### src/rtl/mult_pkg.sv
// Shared types and constants for the byte-serial multiplier front end.
package mult_pkg;

    typedef enum logic [1:0] {LOAD, ARM, RUN, SEND} fe_state_t;

    localparam int OP_W       = 16;
    localparam int RES_W      = 32;
    localparam int NBYTES_OP  = 4;
    localparam int NBYTES_RES = 4;
    localparam int BYTE_W     = 8;

    localparam logic [31:0] TIMEOUT_RESULT = 32'hFFFF_FFFF;

    // Little-endian byte select out of a 32-bit word.
    function automatic logic [7:0] byte_sel(input logic [31:0] w, input logic [1:0] idx);
        return w[{idx, 3'b000} +: 8];
    endfunction

endpackage

### src/rtl/mult_byte_frontend_if.sv
// Byte write stream, byte read stream and error flag of the multiplier front end.
interface mult_byte_frontend_if;

    logic       wr_valid;
    logic       wr_ready;
    logic [7:0] wr_data;
    logic       rd_valid;
    logic       rd_ready;
    logic [7:0] rd_data;
    logic       err;

    modport master (
        output wr_valid, wr_data, rd_ready,
        input  wr_ready, rd_valid, rd_data, err
    );

    modport slave (
        input  wr_valid, wr_data, rd_ready,
        output wr_ready, rd_valid, rd_data, err
    );

endinterface

### src/rtl/mult_byte_frontend.sv
// Packs four write bytes into two operands, runs the shift-add multiplier with a
// timeout guard, and streams the 32-bit product back out as four bytes.
module mult_byte_frontend #(
    parameter int OP_W        = 16,
    parameter int RES_W       = 32,
    parameter int TIMEOUT_CYC = 64
) (
    input  logic                 clk,
    input  logic                 rst_n,
    mult_byte_frontend_if.slave  bus,
    output logic                 mul_start,
    output logic [OP_W-1:0]      mul_a,
    output logic [OP_W-1:0]      mul_b,
    input  logic [RES_W-1:0]     mul_c,
    input  logic                 mul_calculated
);
    import mult_pkg::*;

    localparam logic [7:0] TLAST = 8'(TIMEOUT_CYC - 1);

    fe_state_t           state;
    logic [1:0]          byte_idx;
    logic [2*OP_W-1:0]   opnd;
    logic [RES_W-1:0]    res;
    logic [7:0]          tcnt;
    logic                wr_fire;
    logic                rd_fire;

    assign bus.wr_ready = (state == LOAD);
    assign bus.rd_valid = (state == SEND);
    assign bus.rd_data  = (state == SEND) ? byte_sel(res, byte_idx) : 8'h00;

    assign wr_fire = bus.wr_valid && bus.wr_ready;
    assign rd_fire = bus.rd_valid && bus.rd_ready;

    always_ff @(posedge clk or negedge rst_n) begin
        if (!rst_n) begin
            state     <= LOAD;
            byte_idx  <= 2'd0;
            opnd      <= '0;
            res       <= '0;
            tcnt      <= 8'd0;
            bus.err   <= 1'b0;
            mul_start <= 1'b0;
            mul_a     <= '0;
            mul_b     <= '0;
        end else begin
            case (state)
                LOAD: begin
                    if (wr_fire) begin
                        opnd[{byte_idx, 3'b000} +: 8] <= bus.wr_data;
                        byte_idx <= byte_idx + 2'd1;
                        bus.err  <= 1'b0;
                        if (byte_idx == 2'd3)
                            state <= ARM;
                    end
                end
                // Start stays low through this cycle so the multiplier restarts its counter.
                ARM: begin
                    mul_a     <= opnd[OP_W-1:0];
                    mul_b     <= opnd[2*OP_W-1:OP_W];
                    tcnt      <= 8'd0;
                    mul_start <= 1'b1;
                    state     <= RUN;
                end
                // tcnt==0 marks the first RUN cycle, where a stale sticky flag is ignored.
                RUN: begin
                    if (tcnt != 8'd0 && mul_calculated) begin
                        res       <= mul_c;
                        bus.err   <= 1'b0;
                        mul_start <= 1'b0;
                        state     <= SEND;
                    end else if (tcnt == TLAST) begin
                        res       <= RES_W'(TIMEOUT_RESULT);
                        bus.err   <= 1'b1;
                        mul_start <= 1'b0;
                        state     <= SEND;
                    end else begin
                        tcnt <= tcnt + 8'd1;
                    end
                end
                SEND: begin
                    if (rd_fire) begin
                        byte_idx <= byte_idx + 2'd1;
                        if (byte_idx == 2'd3)
                            state <= LOAD;
                    end
                end
                default: state <= LOAD;
            endcase
        end
    end

endmodule

### src/flat_wrapper.sv
// flat-port wrapper written by rule: the top's interface ports become plain ports
module mult_byte_frontend_flat import mult_pkg::*;
#(
    parameter int OP_W        = 16,
    parameter int RES_W       = 32,
    parameter int TIMEOUT_CYC = 64
)
  (clk, rst_n, mul_start, mul_a, mul_b, mul_c, mul_calculated, bus_wr_valid, bus_wr_data, bus_rd_ready, bus_wr_ready, bus_rd_valid, bus_rd_data, bus_err);
  mult_byte_frontend_if bus_i ();
  input  logic clk;
  input  logic rst_n;
  output logic mul_start;
  output logic [OP_W-1:0] mul_a;
  output logic [OP_W-1:0] mul_b;
  input  logic [RES_W-1:0] mul_c;
  input  logic mul_calculated;
  input wire logic [$bits(bus_i.wr_valid)-1:0] bus_wr_valid;
  input wire logic [$bits(bus_i.wr_data)-1:0] bus_wr_data;
  input wire logic [$bits(bus_i.rd_ready)-1:0] bus_rd_ready;
  output wire logic [$bits(bus_i.wr_ready)-1:0] bus_wr_ready;
  output wire logic [$bits(bus_i.rd_valid)-1:0] bus_rd_valid;
  output wire logic [$bits(bus_i.rd_data)-1:0] bus_rd_data;
  output wire logic [$bits(bus_i.err)-1:0] bus_err;
  assign bus_i.wr_valid = bus_wr_valid;
  assign bus_i.wr_data = bus_wr_data;
  assign bus_i.rd_ready = bus_rd_ready;
  assign bus_wr_ready = bus_i.wr_ready;
  assign bus_rd_valid = bus_i.rd_valid;
  assign bus_rd_data = bus_i.rd_data;
  assign bus_err = bus_i.err;
  mult_byte_frontend #(.OP_W(OP_W), .RES_W(RES_W), .TIMEOUT_CYC(TIMEOUT_CYC)) u_core (.clk(clk), .rst_n(rst_n), .bus(bus_i), .mul_start(mul_start), .mul_a(mul_a), .mul_b(mul_b), .mul_c(mul_c), .mul_calculated(mul_calculated));
endmodule
### config.mk
export PLATFORM = ihp-sg13g2
export DESIGN_NAME = mult_byte_frontend_flat
export DESIGN_NICKNAME = d
export VERILOG_FILES = /design/src/rtl/mult_pkg.sv /design/src/rtl/mult_byte_frontend_if.sv /design/src/rtl/mult_byte_frontend.sv /design/src/flat_wrapper.sv
export SDC_FILE = /design/constraint.sdc
export NUM_CORES = 1
export LEC_CHECK = 0
export BUFFER_PORTS_ARGS = -buffer_cell sg13g2_buf_2
export CAP_MARGIN = 10
export CORE_UTILIZATION = 31
export DETAILED_ROUTE_END_ITERATION = 8
export HOLD_SLACK_MARGIN = 0.06
export PLACE_DENSITY = 0.58
export SYNTH_ARGS = -nofsm -noshare
export SYNTH_HDL_FRONTEND = slang
export SYNTH_SLANG_ARGS = --single-unit
### constraint.sdc
create_clock -name clk -period 2.03 [get_ports clk]
set_input_delay 0.406 -clock clk [delete_from_list [all_inputs] [get_ports clk]]
set_output_delay 0.406 -clock clk [all_outputs]
set_load 0.05 [all_outputs]
Word level (Yosys, flattened, before mapping)
Index checks and enable logic that the tools add are counted.

Output and inout bits: 44. Word-level logic and storage cells: 67. Register bits: 110.

Add/subtract/negate cells: 3. Reductions and logical operators: 16. Shift-type cells: 3. Multiplexer cells: 24. Equal/unequal tests: 12.

Operator list (count): $mux W32 (2); $bwmux W32 (1); $shift A8 B7 Y32 const A (1); $shiftx A32 B6 Y8 (1); $shiftx A8 B7 Y32 (1); $mux W8 (3); $mux W2 (8); $pmux W8 S2 (1); $ne A2 B2 Y1 const B (6); $reduce_and A3 Y1 (3); $add A8 B1 Y8 const B (1); $eq A8 B6 Y1 const B (1); $pmux W2 S4 (1); $reduce_bool A2 Y1 (4); $reduce_bool A8 Y1 (1); $neg A5 Y7 (1); $eq A2 B2 Y1 const B (3); $reduce_and A2 Y1 (3); $mux W1 (5); $reduce_and A5 Y1 (1); $pmux W1 S2 (2); $pmux W2 S2 (1); $logic_and A1 B1 Y1 (3); $ne A3 B1 Y1 const B (1); other kinds (3) (3).

Depth between registers and ports, before layout
Gate-level depths: netlist of the first run.

Word-level depth: 4. Mapped depth: 7. Depth with buffers taken out: 4.

Least setup slack after synthesis of the first run
OpenSTA, ideal clock, no wires.

Path kind: flip-flop to output port. Start point: register u_core.byte_idx[0]. End point: output bus_rd_data[0]. Stages on the path, launching flop included: 5. Arrival time: 0.914 ns. Slack: 0.710 ns. Buffers on the path: 2. Cells stage by stage: dfrbpq_1 -> buf_1 -> buf_2 -> mux4_1 -> and2_1.

Cells in the longest elaborated chain, start to end: 2.

Ends and longest elaborated chain: start, declared (RTL line mult_byte_frontend.sv:22) `logic [1:0] byte_idx;`; start signal, assigned (RTL line mult_byte_frontend.sv:52) `byte_idx <= byte_idx + 2'd1;`; start signal, assigned (RTL line mult_byte_frontend.sv:84) `byte_idx <= byte_idx + 2'd1;`; $shiftx A32 B6 Y8 (RTL line mult_pkg.sv:16) `return w[{idx, 3'b000} +: 8];`; $mux W8 (RTL line mult_byte_frontend.sv:31) `assign bus.rd_data = (state == SEND) ? byte_sel(res, byte_idx) : 8'h00;`; end, declared (RTL line flat_wrapper.sv:22) `output wire logic [$bits(bus_i.rd_data)-1:0] bus_rd_data;`.

No other way between the ends.

Final worst setup path of the first run
Start point: register u_core.byte_idx[0]. End point: output bus_rd_data[2].

The elaborated chain is that of the path after synthesis.

==> impl_results.md, run 1 <==
* Status: complete, but fails checks
* Failing checks: max-fanout violations
* Unique masters post-synth at 31
* Top achievable clock speed at 577 MHz
* Largest net degree at the start of global routing at 17
* Worst setup SP type: flop
* Crit path time final at 1.73 ns
* H-tree depth at 4
* Synth Cell Area at 8750 um^2
* TritonCTS buffer count at 17
* Core ar. at 27,900 um^2
* Post-route setup slack at 0.298 ns
* Clock Tree Root: buf_8
* Die X at 203 um
* RD Place Congestion at 0.553
* Overflow after GRT at 0
* Max_cap viols at 0
* Setup Total Neg Slack at 0 ns
* Crit. End Element: output port
* Well-Tap Cells at 0
* GRT Resource Usage Total at 5.34%
* Synthesized instance count at 399
* Synth top area cells: dfrbpq_1 (62%), mux2_1 (13%), inv_1 (4.4%)
* Cts repair resizes at 0
* TritonCTS clock tree: built
* I/O pin count at 89
* Port bufs at 88
* Final Max Slew Viols at 0
* Least-Margin Pin Slew at 0.345 ns
* Max VDD drop at 8.22 mV
* Cell taking the most area after synthesis: dfrbpq_1
* Min-delay src: u_core.res[13]
* Pre-CTS setup slack at 0.388 ns
* Via Count at 3,238
* Commonest non-fill, non-tap cell in the layout: dfrbpq_1
* WHS Endpoint: u_core.res[13]
* YS warnings at 1
* DP Area at 9620 um^2
* Final hold vios at 0
* Highest-count cells in the layout ignoring fill and taps: dfrbpq_1 (110), buf_2 (91), inv_1 (73), mux2_1 (64), buf_1 (40)
* DR DRC count at 0
* Tot Pwr at 8.55 mW
* DP HPWL at 12,200 um
* RSZ-0062 raised after global routing: no
* Fin area at 10,400 um^2
* Metal3 WL post-DR at 7920 um
* Final setup vio count at 0
* First-pass GRT wire length at 24,700 um
* Max-fanout violation count at 1
* Wire length on Metal4 at 124 um
* Worst Path Arrival at 1.33 ns
* Leak at 1170 nW
* Router iterations before antenna repair at 4
* Fin util at 37.2%
* #FFs+latches synth at 110
* Slack of the worst reg-to-reg path at 0.36 ns
* Vias per inst at 6.13
* Slew HR at 86.2%
* Ratio of cells with drive above 1 in the final layout at 22.0%
* Routed wire per std cell at 30.2 um
* Reg2reg end: u_core.res[20]
* Critical Path Fanout Max at 8
* Synth-to-layout area growth at 18.7%
* Synth Flop Type: dfrbpq_1
* Clock latency on the worst-skew pair at 0.30 ns
* Number of antenna-violating nets in the routed design at 0
* Initial antenna violation count at 0
* Starting DRT DRC Count at 125
* Final worst path period share at 85.3%
* Reg2reg path depth at 6
* Sink Count at 110
* Setup Crit Path Kind: flop to output port
* FP Rows at 44
* Mean Syn Cell Area at 21.9 um^2
* Hold depth at 2
* PwrDens at 824 nW/um^2
* Metal2 Routed Length at 7910 um
* Initial core utilization at 31.4%
* Post-CTS Setup Inserts at 0
* Reg2reg start: u_core.tcnt[0]
* CTS clk-pin slew, worst paths at 0.03 ns
* Hold_buf cts at 0
* Top Layer Used: Metal4
* Nets@finish at 573
* # diodes at 0
* Die ar. at 41,200 um^2
* Req. time, crit path at 1.62 ns
* Die height at 203 um
* HP Class: flop to flop
* Vias in the first global route at 3,594
* Sequential-to-total area share from yosys stat at 61.6%
* Max clock buf depth at 2
* Clock skew at 0.00752 ns
* Total wire length at 15,900 um
* Syn_nets at 444
* Share of the synthesized area in the top cell type at 61.6%
cells by family (layout without fill, tap and decap cells):
family	after synthesis	in the layout	share of synthesized area (%)
and+or+nand+nor	63	63	6.85
muxes	72	72	16.8
buffers and inverters	93	222	7.37
AOI/OAI and AO/OA	59	59	7.06
xor gates and xnor gates	2	2	0.332
DFF	110	110	61.6
registers in the layout (all words and copies together) (netlist names):
| register | count |
|---|---|
| u_core.bus.err | 1 |
| u_core.mul_b | 16 |
| u_core.byte_idx | 2 |
| u_core.opnd | 32 |
| u_core.mul_a | 16 |
| u_core.tcnt | 8 |
| u_core.res | 32 |
| u_core.state | 2 |
| u_core.mul_start | 1 |
layout make-up:
type | count | area [um^2]
inverters | 71 | 386
fillers | 1690 | 17500
repair buffers | 132 | 1130
clock inverters | 2 | 10.9
clock buffers | 17 | 749
multi-input cells | 196 | 2710
flip-flops and latches | 110 | 5390
routing by layer:
| metal | global-route usage (%) | vias to the layer above |
|---|---|---|
| Metal1 | - | 1713 |
| Metal2 | 12.3 | 1499 |
| Metal3 | 9.34 | 26 |
| Metal4 | 0.0216 | 0 |
| Metal5 | 0 | - |
how the worst max path moves through the flow:
| stage | start | end | slack, ns | depth (start not counted) |
|---|---|---|---|---|
| 2_1_floorplan | u_core.byte_idx[0] | bus_rd_data[0] | 0.71 | 4 |
| 3_3_place_gp | u_core.tcnt[0] | u_core.res[13] | 0.47 | 6 |
| 3_5_place_dp | u_core.tcnt[0] | u_core.res[28] | 0.39 | 6 |
| 4_1_cts | u_core.state[1] | bus_rd_data[4] | 0.24 | 5 |
| 5_1_grt | u_core.state[1] | bus_rd_data[3] | 0.14 | 5 |
| 6_report | u_core.byte_idx[0] | bus_rd_data[2] | 0.30 | 4 |
Yosys cell counts (3+ instances only):
cell type  number
nor4_1          5
and2_1         13
a21oi_1         7
nand3_1         3
buf_4           5
mux4_1          8
nand3b_1        3
nor2b_1         5
dfrbpq_1      110
o21ai_1        15
inv_1          71
a22oi_1        32
nand2_1        11
nor2_1          5
a221oi_1        3
mux2_1         64
buf_2           7
buf_1           7
buf_8           3
nor3_1          7
stage by stage:
step / cells / hold WS [ns]
floorplan: 399 / 0.263
detailed placement: 509 / 0.278
global route: 528 / 0.261
finish: 528 / 0.283
CTS: 528 / 0.269
global placement: 509 / 0.272
critical path: stages, from the launching register on:
cell	delay (ns)
dfrbpq_1	0.25
buf_2	0.26
mux4_1	0.30
and2_1	0.09
buf_2	0.14
where the power goes:
| group | switching [mW] | internal [mW] | total, mW |
|---|---|---|---|
| clock | 0.590 | 1.18 | 1.77 |
| combinational | 1.48 | 0.982 | 2.46 |
| sequential | 0.307 | 4.01 | 4.32 |
| total | 2.38 | 6.18 | 8.55 |
Power figures use the tool's default switching activity.
==> inputs of run 2 (changes only) <==
--- a/config.mk
+++ b/config.mk
@@ -10,6 +10,7 @@
 export CORE_UTILIZATION = 31
 export DETAILED_ROUTE_END_ITERATION = 8
 export HOLD_SLACK_MARGIN = 0.06
+export MAX_ROUTING_LAYER = Metal4
 export PLACE_DENSITY = 0.58
 export SYNTH_ARGS = -nofsm -noshare
 export SYNTH_HDL_FRONTEND = slang
==> run 2 against run 1 <==
- the run still ends with max-fanout violations unresolved
- critical endpoint unchanged
- setup slack worse by 0.0013 ns
- via count up 0.19%
- largest power group unchanged
- die area unchanged
- final cell count unchanged
- flip-flop and latch count unchanged
- count of clock-buffer cells in the layout unchanged
==> impl_results.md, run 2 (same netlist as run 1, synthesis figures left out) <==
* Largest net degree at the start of global routing at 17 (unchanged)
* TritonCTS clock tree: built
* DP Area at 9620 um^2 (unchanged)
* Failing checks: max-fanout violations
* RD Place Congestion at 0.696 (+26%)
* Pre-CTS setup slack at 0.388 ns (unchanged)
* GRT Resource Usage Total at 7.42% (+2.1 points)
* Commonest non-fill, non-tap cell in the layout: dfrbpq_1
* Total wire length at 16,000 um (+0.28%)
* Tot Pwr at 8.56 mW (about the same)
* Final cell count without fillers at 528 (unchanged)
* Worst Path Arrival at 1.33 ns (about the same)
* Worst setup SP type: flop
* Overflow after GRT at 0 (unchanged)
* Post-route setup slack at 0.297 ns (-0.00126 ns)
* Core ar. at 27,900 um^2 (unchanged)
* Synth-to-layout area growth at 18.7% (unchanged)
* Reg2reg path depth at 6 (unchanged)
* Number of antenna-violating nets in the routed design at 0 (unchanged)
* Final setup vio count at 0 (unchanged)
* Fin util at 37.2% (unchanged)
* Largest registers: u_core.opnd x32, u_core.res x32
* Slew HR at 86.2% (about the same)
* DR DRC count at 0 (unchanged)
* Filler instances at 1,690 (unchanged)
* Starting DRT DRC Count at 117 (-6.4%)
* Max clock buf depth at 2 (unchanged)
* Top achievable clock speed at 577 MHz (about the same)
* DP HPWL at 12,200 um (unchanged)
* FP Rows at 44 (unchanged)
* Die X at 203 um (unchanged)
* Final worst path period share at 85.4% (about the same)
* Hold slack at 0.283 ns (+0.0000190 ns)
* I/O pin count at 89 (unchanged)
* Ratio of cells with drive above 1 in the final layout at 22.0% (unchanged)
* TritonCTS buffer count at 17 (unchanged)
* Router iterations before antenna repair at 4 (unchanged)
* RSZ-0062 raised after global routing: no
* Die height at 203 um (unchanged)
* Post-CTS Setup Inserts at 0 (unchanged)
* Clock Tree Root: buf_8
* # diodes at 0 (unchanged)
* PwrDens at 825 nW/um^2 (about the same)
* Crit path time final at 1.73 ns (+0.00126 ns)
* Setup Crit Path Kind: flop to output port
* First-pass GRT wire length at 24,800 um (+0.26%)
* Max-fanout violation count at 1 (unchanged)
* Crit. End Element: output port
* Leak at 1170 nW (unchanged)
* HP Class: flop to flop
* Via Count at 3,244 (+0.19%)
* Status: complete, but fails checks
* Routed wire per std cell at 30.3 um (+0.28%)
* Port bufs at 88 (unchanged)
* Hold_buf cts at 0 (unchanged)
* Cts repair resizes at 0 (unchanged)
* Hold depth at 2 (unchanged)
* Nets@finish at 573 (unchanged)
* Final hold vios at 0 (unchanged)
* Initial core utilization at 31.4% (unchanged)
* Critical Path Fanout Max at 8 (unchanged)
* Sink Count at 110 (unchanged)
* Final Max Slew Viols at 0 (unchanged)
* Setup Total Neg Slack at 0 ns (unchanged)
* Fin area at 10,400 um^2 (unchanged)
* Placed cells at 509 (unchanged)
* Clock skew at 0.00746 ns (-0.0000595 ns)
* Req. time, crit path at 1.62 ns (about the same)
* Well-Tap Cells at 0 (unchanged)
* Die ar. at 41,200 um^2 (unchanged)
* H-tree depth at 4 (unchanged)
* Least-Margin Pin Slew at 0.346 ns (+0.00154 ns)
* Initial antenna violation count at 0 (unchanged)
* Vias in the first global route at 3,613 (+0.53%)
* Clock latency on the worst-skew pair at 0.30 ns (about the same)
* Vias per inst at 6.14 (+0.19%)
* Highest-count cells in the layout ignoring fill and taps: dfrbpq_1 (110), buf_2 (91), inv_1 (73), mux2_1 (64), buf_1 (40)
* CTS clk-pin slew, worst paths at 0.03 ns (about the same)
* Max_cap viols at 0 (unchanged)
* Max VDD drop at 8.21 mV (about the same)
-- run 2: routing by layer --
layer | up-vias | GRT usage [%] | wire (um)
Metal5 | - | - | 0
Metal4 | 0 | 0.0216 | 143
Metal3 | 32 | 9.30 | 7910
Metal2 | 1497 | 12.4 | 7940
Metal1 | 1715 | - | -
-- run 2: final timing paths --
check / startpoint / slack (ns) / endpoint
min in group asynchronous: rst_n / 0.52 / u_core.res[9]
worst min-delay path: u_core.res[13] / 0.28 / u_core.res[13]
max in group asynchronous: rst_n / 1.09 / u_core.tcnt[3]
worst min register to register: u_core.res[13] / 0.28 / u_core.res[13]
worst max-delay path: u_core.byte_idx[0] / 0.30 / bus_rd_data[2]
worst max register to register: u_core.tcnt[0] / 0.36 / u_core.res[20]
-- run 2: power by group --
group | total (mW) | internal [mW] | switching [mW]
Clock | 1.78 | 1.18 | 0.593
Combinational | 2.46 | 0.982 | 1.48
Sequential | 4.32 | 4.01 | 0.307
Total | 8.56 | 6.18 | 2.38
-- run 2: cell type report --
class	count	area, um^2	area share, %
clock buffers	17	749	7.22
clock inverters	2	10.9	0.105
inverters	71	386	3.72
multi-input cells	196	2710	26.1
flip-flops and latches	110	5390	51.9
repair buffers	132	1130	10.9
-- run 2: critical path: stages (launching register included) --
cell	delay, ns
dfrbpq_1	0.25
buf_2	0.26
mux4_1	0.29
and2_1	0.09
buf_2	0.14
==> inputs of run 3 (changes only) <==
--- a/config.mk
+++ b/config.mk
@@ -8,6 +8,7 @@
 export BUFFER_PORTS_ARGS = -buffer_cell sg13g2_buf_2
 export CAP_MARGIN = 10
 export CORE_UTILIZATION = 31
+export CTS_BUF_LIST = sg13g2_buf_8
 export DETAILED_ROUTE_END_ITERATION = 8
 export HOLD_SLACK_MARGIN = 0.06
 export MAX_ROUTING_LAYER = Metal4
==> run 3 against run 2 <==
- combinational power hardly changed
- critical path depth up 2
- the flow still finishes with violations (max-fanout violations)
- maximum frequency grew 3.3%
- flip-flop and latch count did not move
- utilization is 1.3 points lower
- count of clock-buffer cells in the layout unchanged
- final cell count is the same
==> impl_results.md, run 3 (same netlist as run 1, synthesis figures left out) <==
* Failing checks: max-fanout violations
* Hold_buf cts at 0 (unchanged)
* GR Util Metal2 at 12.1% (-0.25 points)
* Post-route setup slack at 0.352 ns (+0.0555 ns)
* GR peak layer: Metal2
* Placed cells at 509 (unchanged)
* Initial core utilization at 31.4% (unchanged)
* Slack of the worst reg-to-reg path at 0.35 ns (about the same)
* TritonCTS clock tree: built
* GRT Resource Usage Total at 7.40% (-0.020 points)
* Top achievable clock speed at 596 MHz (+3.3%)
* H-tree depth at 4 (unchanged)
* Setup Crit Path Kind: flop to flop
* Status: complete, but fails checks
* CP endpoint: u_core.res[20]
* Final setup vio count at 0 (unchanged)
* Reg2reg end: u_core.res[20]
* Nets@finish at 573 (unchanged)
* Req. time, crit path at 2.13 ns (+0.51 ns)
* Reg2reg path depth at 6 (unchanged)
* # diodes at 0 (unchanged)
* I/O pin count at 89 (unchanged)
* Least-Margin Pin Slew at 0.347 ns (+0.0000350 ns)
* Port bufs at 88 (unchanged)
* Highest-count cells in the layout ignoring fill and taps: dfrbpq_1 (110), buf_2 (91), inv_1 (73), mux2_1 (64), buf_1 (40)
* Commonest non-fill, non-tap cell in the layout: dfrbpq_1
* RD Place Congestion at 0.696 (unchanged)
* Vias per inst at 6.13 (-0.25%)
* DP HPWL at 12,200 um (unchanged)
* Final hold vios at 0 (unchanged)
* Worst setup SP type: flop
* Overflow after GRT at 0 (unchanged)
* RSZ-0062 raised after global routing: no
* Clock Tree Root: buf_8
* Max-fanout violation count at 1 (unchanged)
* Total wire length at 15,900 um (-0.40%)
* Final Max Slew Viols at 0 (unchanged)
* Post-CTS Setup Inserts at 0 (unchanged)
* Die height at 203 um (unchanged)
* FP Rows at 44 (unchanged)
* Synth-to-layout area growth at 14.7%
* TritonCTS buffer count at 17 (unchanged)
* Hold slack at 0.283 ns (+0.000727 ns)
* Die ar. at 41,200 um^2 (unchanged)
* Metal3 Use GR at 9.44% (+0.14 points)
* Well-Tap Cells at 0 (unchanged)
* DR DRC count at 0 (unchanged)
* Core ar. at 27,900 um^2 (unchanged)
* First-pass GRT wire length at 24,800 um (-0.11%)
* Tot Pwr at 7.89 mW (-7.8%)
* CTS clk-pin slew, worst paths at 0.03 ns (about the same)
* Leak at 1180 nW (+0.85%)
* Crit. End Element: flop
* Starting DRT DRC Count at 101 (-14%)
* Die X at 203 um (unchanged)
* Max_cap viols at 0 (unchanged)
* Clock latency on the worst-skew pair at 0.23 ns (-0.07 ns)
* Crit path time final at 1.68 ns (-0.0555 ns)
* Max clock buf depth at 2 (unchanged)
* Pre-CTS setup slack at 0.388 ns (unchanged)
* Router iterations before antenna repair at 4 (unchanged)
* Reg2reg start: u_core.tcnt[0]
* Largest net degree at the start of global routing at 17 (unchanged)
* DP Area at 9620 um^2 (unchanged)
* Fin area at 10,000 um^2 (-3.4%)
* Sink Count at 110 (unchanged)
* PwrDens at 786 nW/um^2 (-4.6%)
* Final worst path period share at 82.6% (-2.7 points)
* Initial antenna violation count at 0 (unchanged)
* Metal4 GRT Util at 0.0216% (unchanged)
* HP Class: flop to flop
* Ratio of cells with drive above 1 in the final layout at 22.0% (unchanged)
* Max VDD drop at 19.2 mV (+130%)
* Worst Path Arrival at 1.77 ns (+0.44 ns)
* Final cell count without fillers at 528 (unchanged)
* Largest registers: u_core.opnd x32, u_core.res x32
* Setup Total Neg Slack at 0 ns (unchanged)
* Cts repair resizes at 0 (unchanged)
* Fin util at 36.0% (-1.3 points)
* Critical Path Fanout Max at 8 (unchanged)
* Vias in the first global route at 3,620 (+0.19%)
* Routed wire per std cell at 30.2 um (-0.40%)
* Number of antenna-violating nets in the routed design at 0 (unchanged)
* Slew HR at 86.2% (about the same)
* Critical path origin: u_core.tcnt[0]
* Clock skew at 0.00701 ns (-0.000446 ns)
* Via Count at 3,236 (-0.25%)
==> run 3: cell count changes in the layout (fill, tap and decap cells not counted) <==
cell    delta
buf_8     +16
buf_16    -16
==> run 3: layer usage <==
| metal | routed length [um] | part of all wire [%] |
|---|---|---|
| Metal5 | 0 | 0 |
| Metal4 | 88 | 0.55 |
| Metal3 | 7970 | 50 |
| Metal2 | 7870 | 49 |
==> run 3: where the power goes <==
part / internal, mW / switching [mW] / total, mW
Sequential: 4.01 / 0.305 / 4.31
Clock: 0.614 / 0.496 / 1.11
Combinational: 0.982 / 1.48 / 2.46
Total: 5.61 / 2.28 / 7.89
==> run 3: worst min-delay path by stage <==
stage,start,endpoint,slack [ns],depth (start not counted)
finish,u_core.res[13],u_core.res[13],0.28,2
global route,u_core.res[18],u_core.res[18],0.30,2
CTS,u_core.res[18],u_core.res[18],0.29,2
detailed placement,u_core.res[18],u_core.res[18],0.28,2
global placement,u_core.res[15],u_core.res[15],0.27,2
floorplan,u_core.res[10],u_core.res[10],0.26,2
==> run 3: cell type report <==
cell class                 count  area, um^2
clock buffer                  17         401
clock inverter                 2        10.9
fill                        1720       17800
inverter                      71         386
multi-input combinational    196        2710
sequential                   110        5390
timing repair buffer         132        1130
==> run 3: worst max-delay path, stage by stage, from the launching register on <==
cell      delay [ns]
dfrbpq_1        0.25
nand4_1         0.35
nor3_2          0.31
o21ai_1         0.24
buf_4           0.15
buf_1           0.13
a22oi_1         0.10
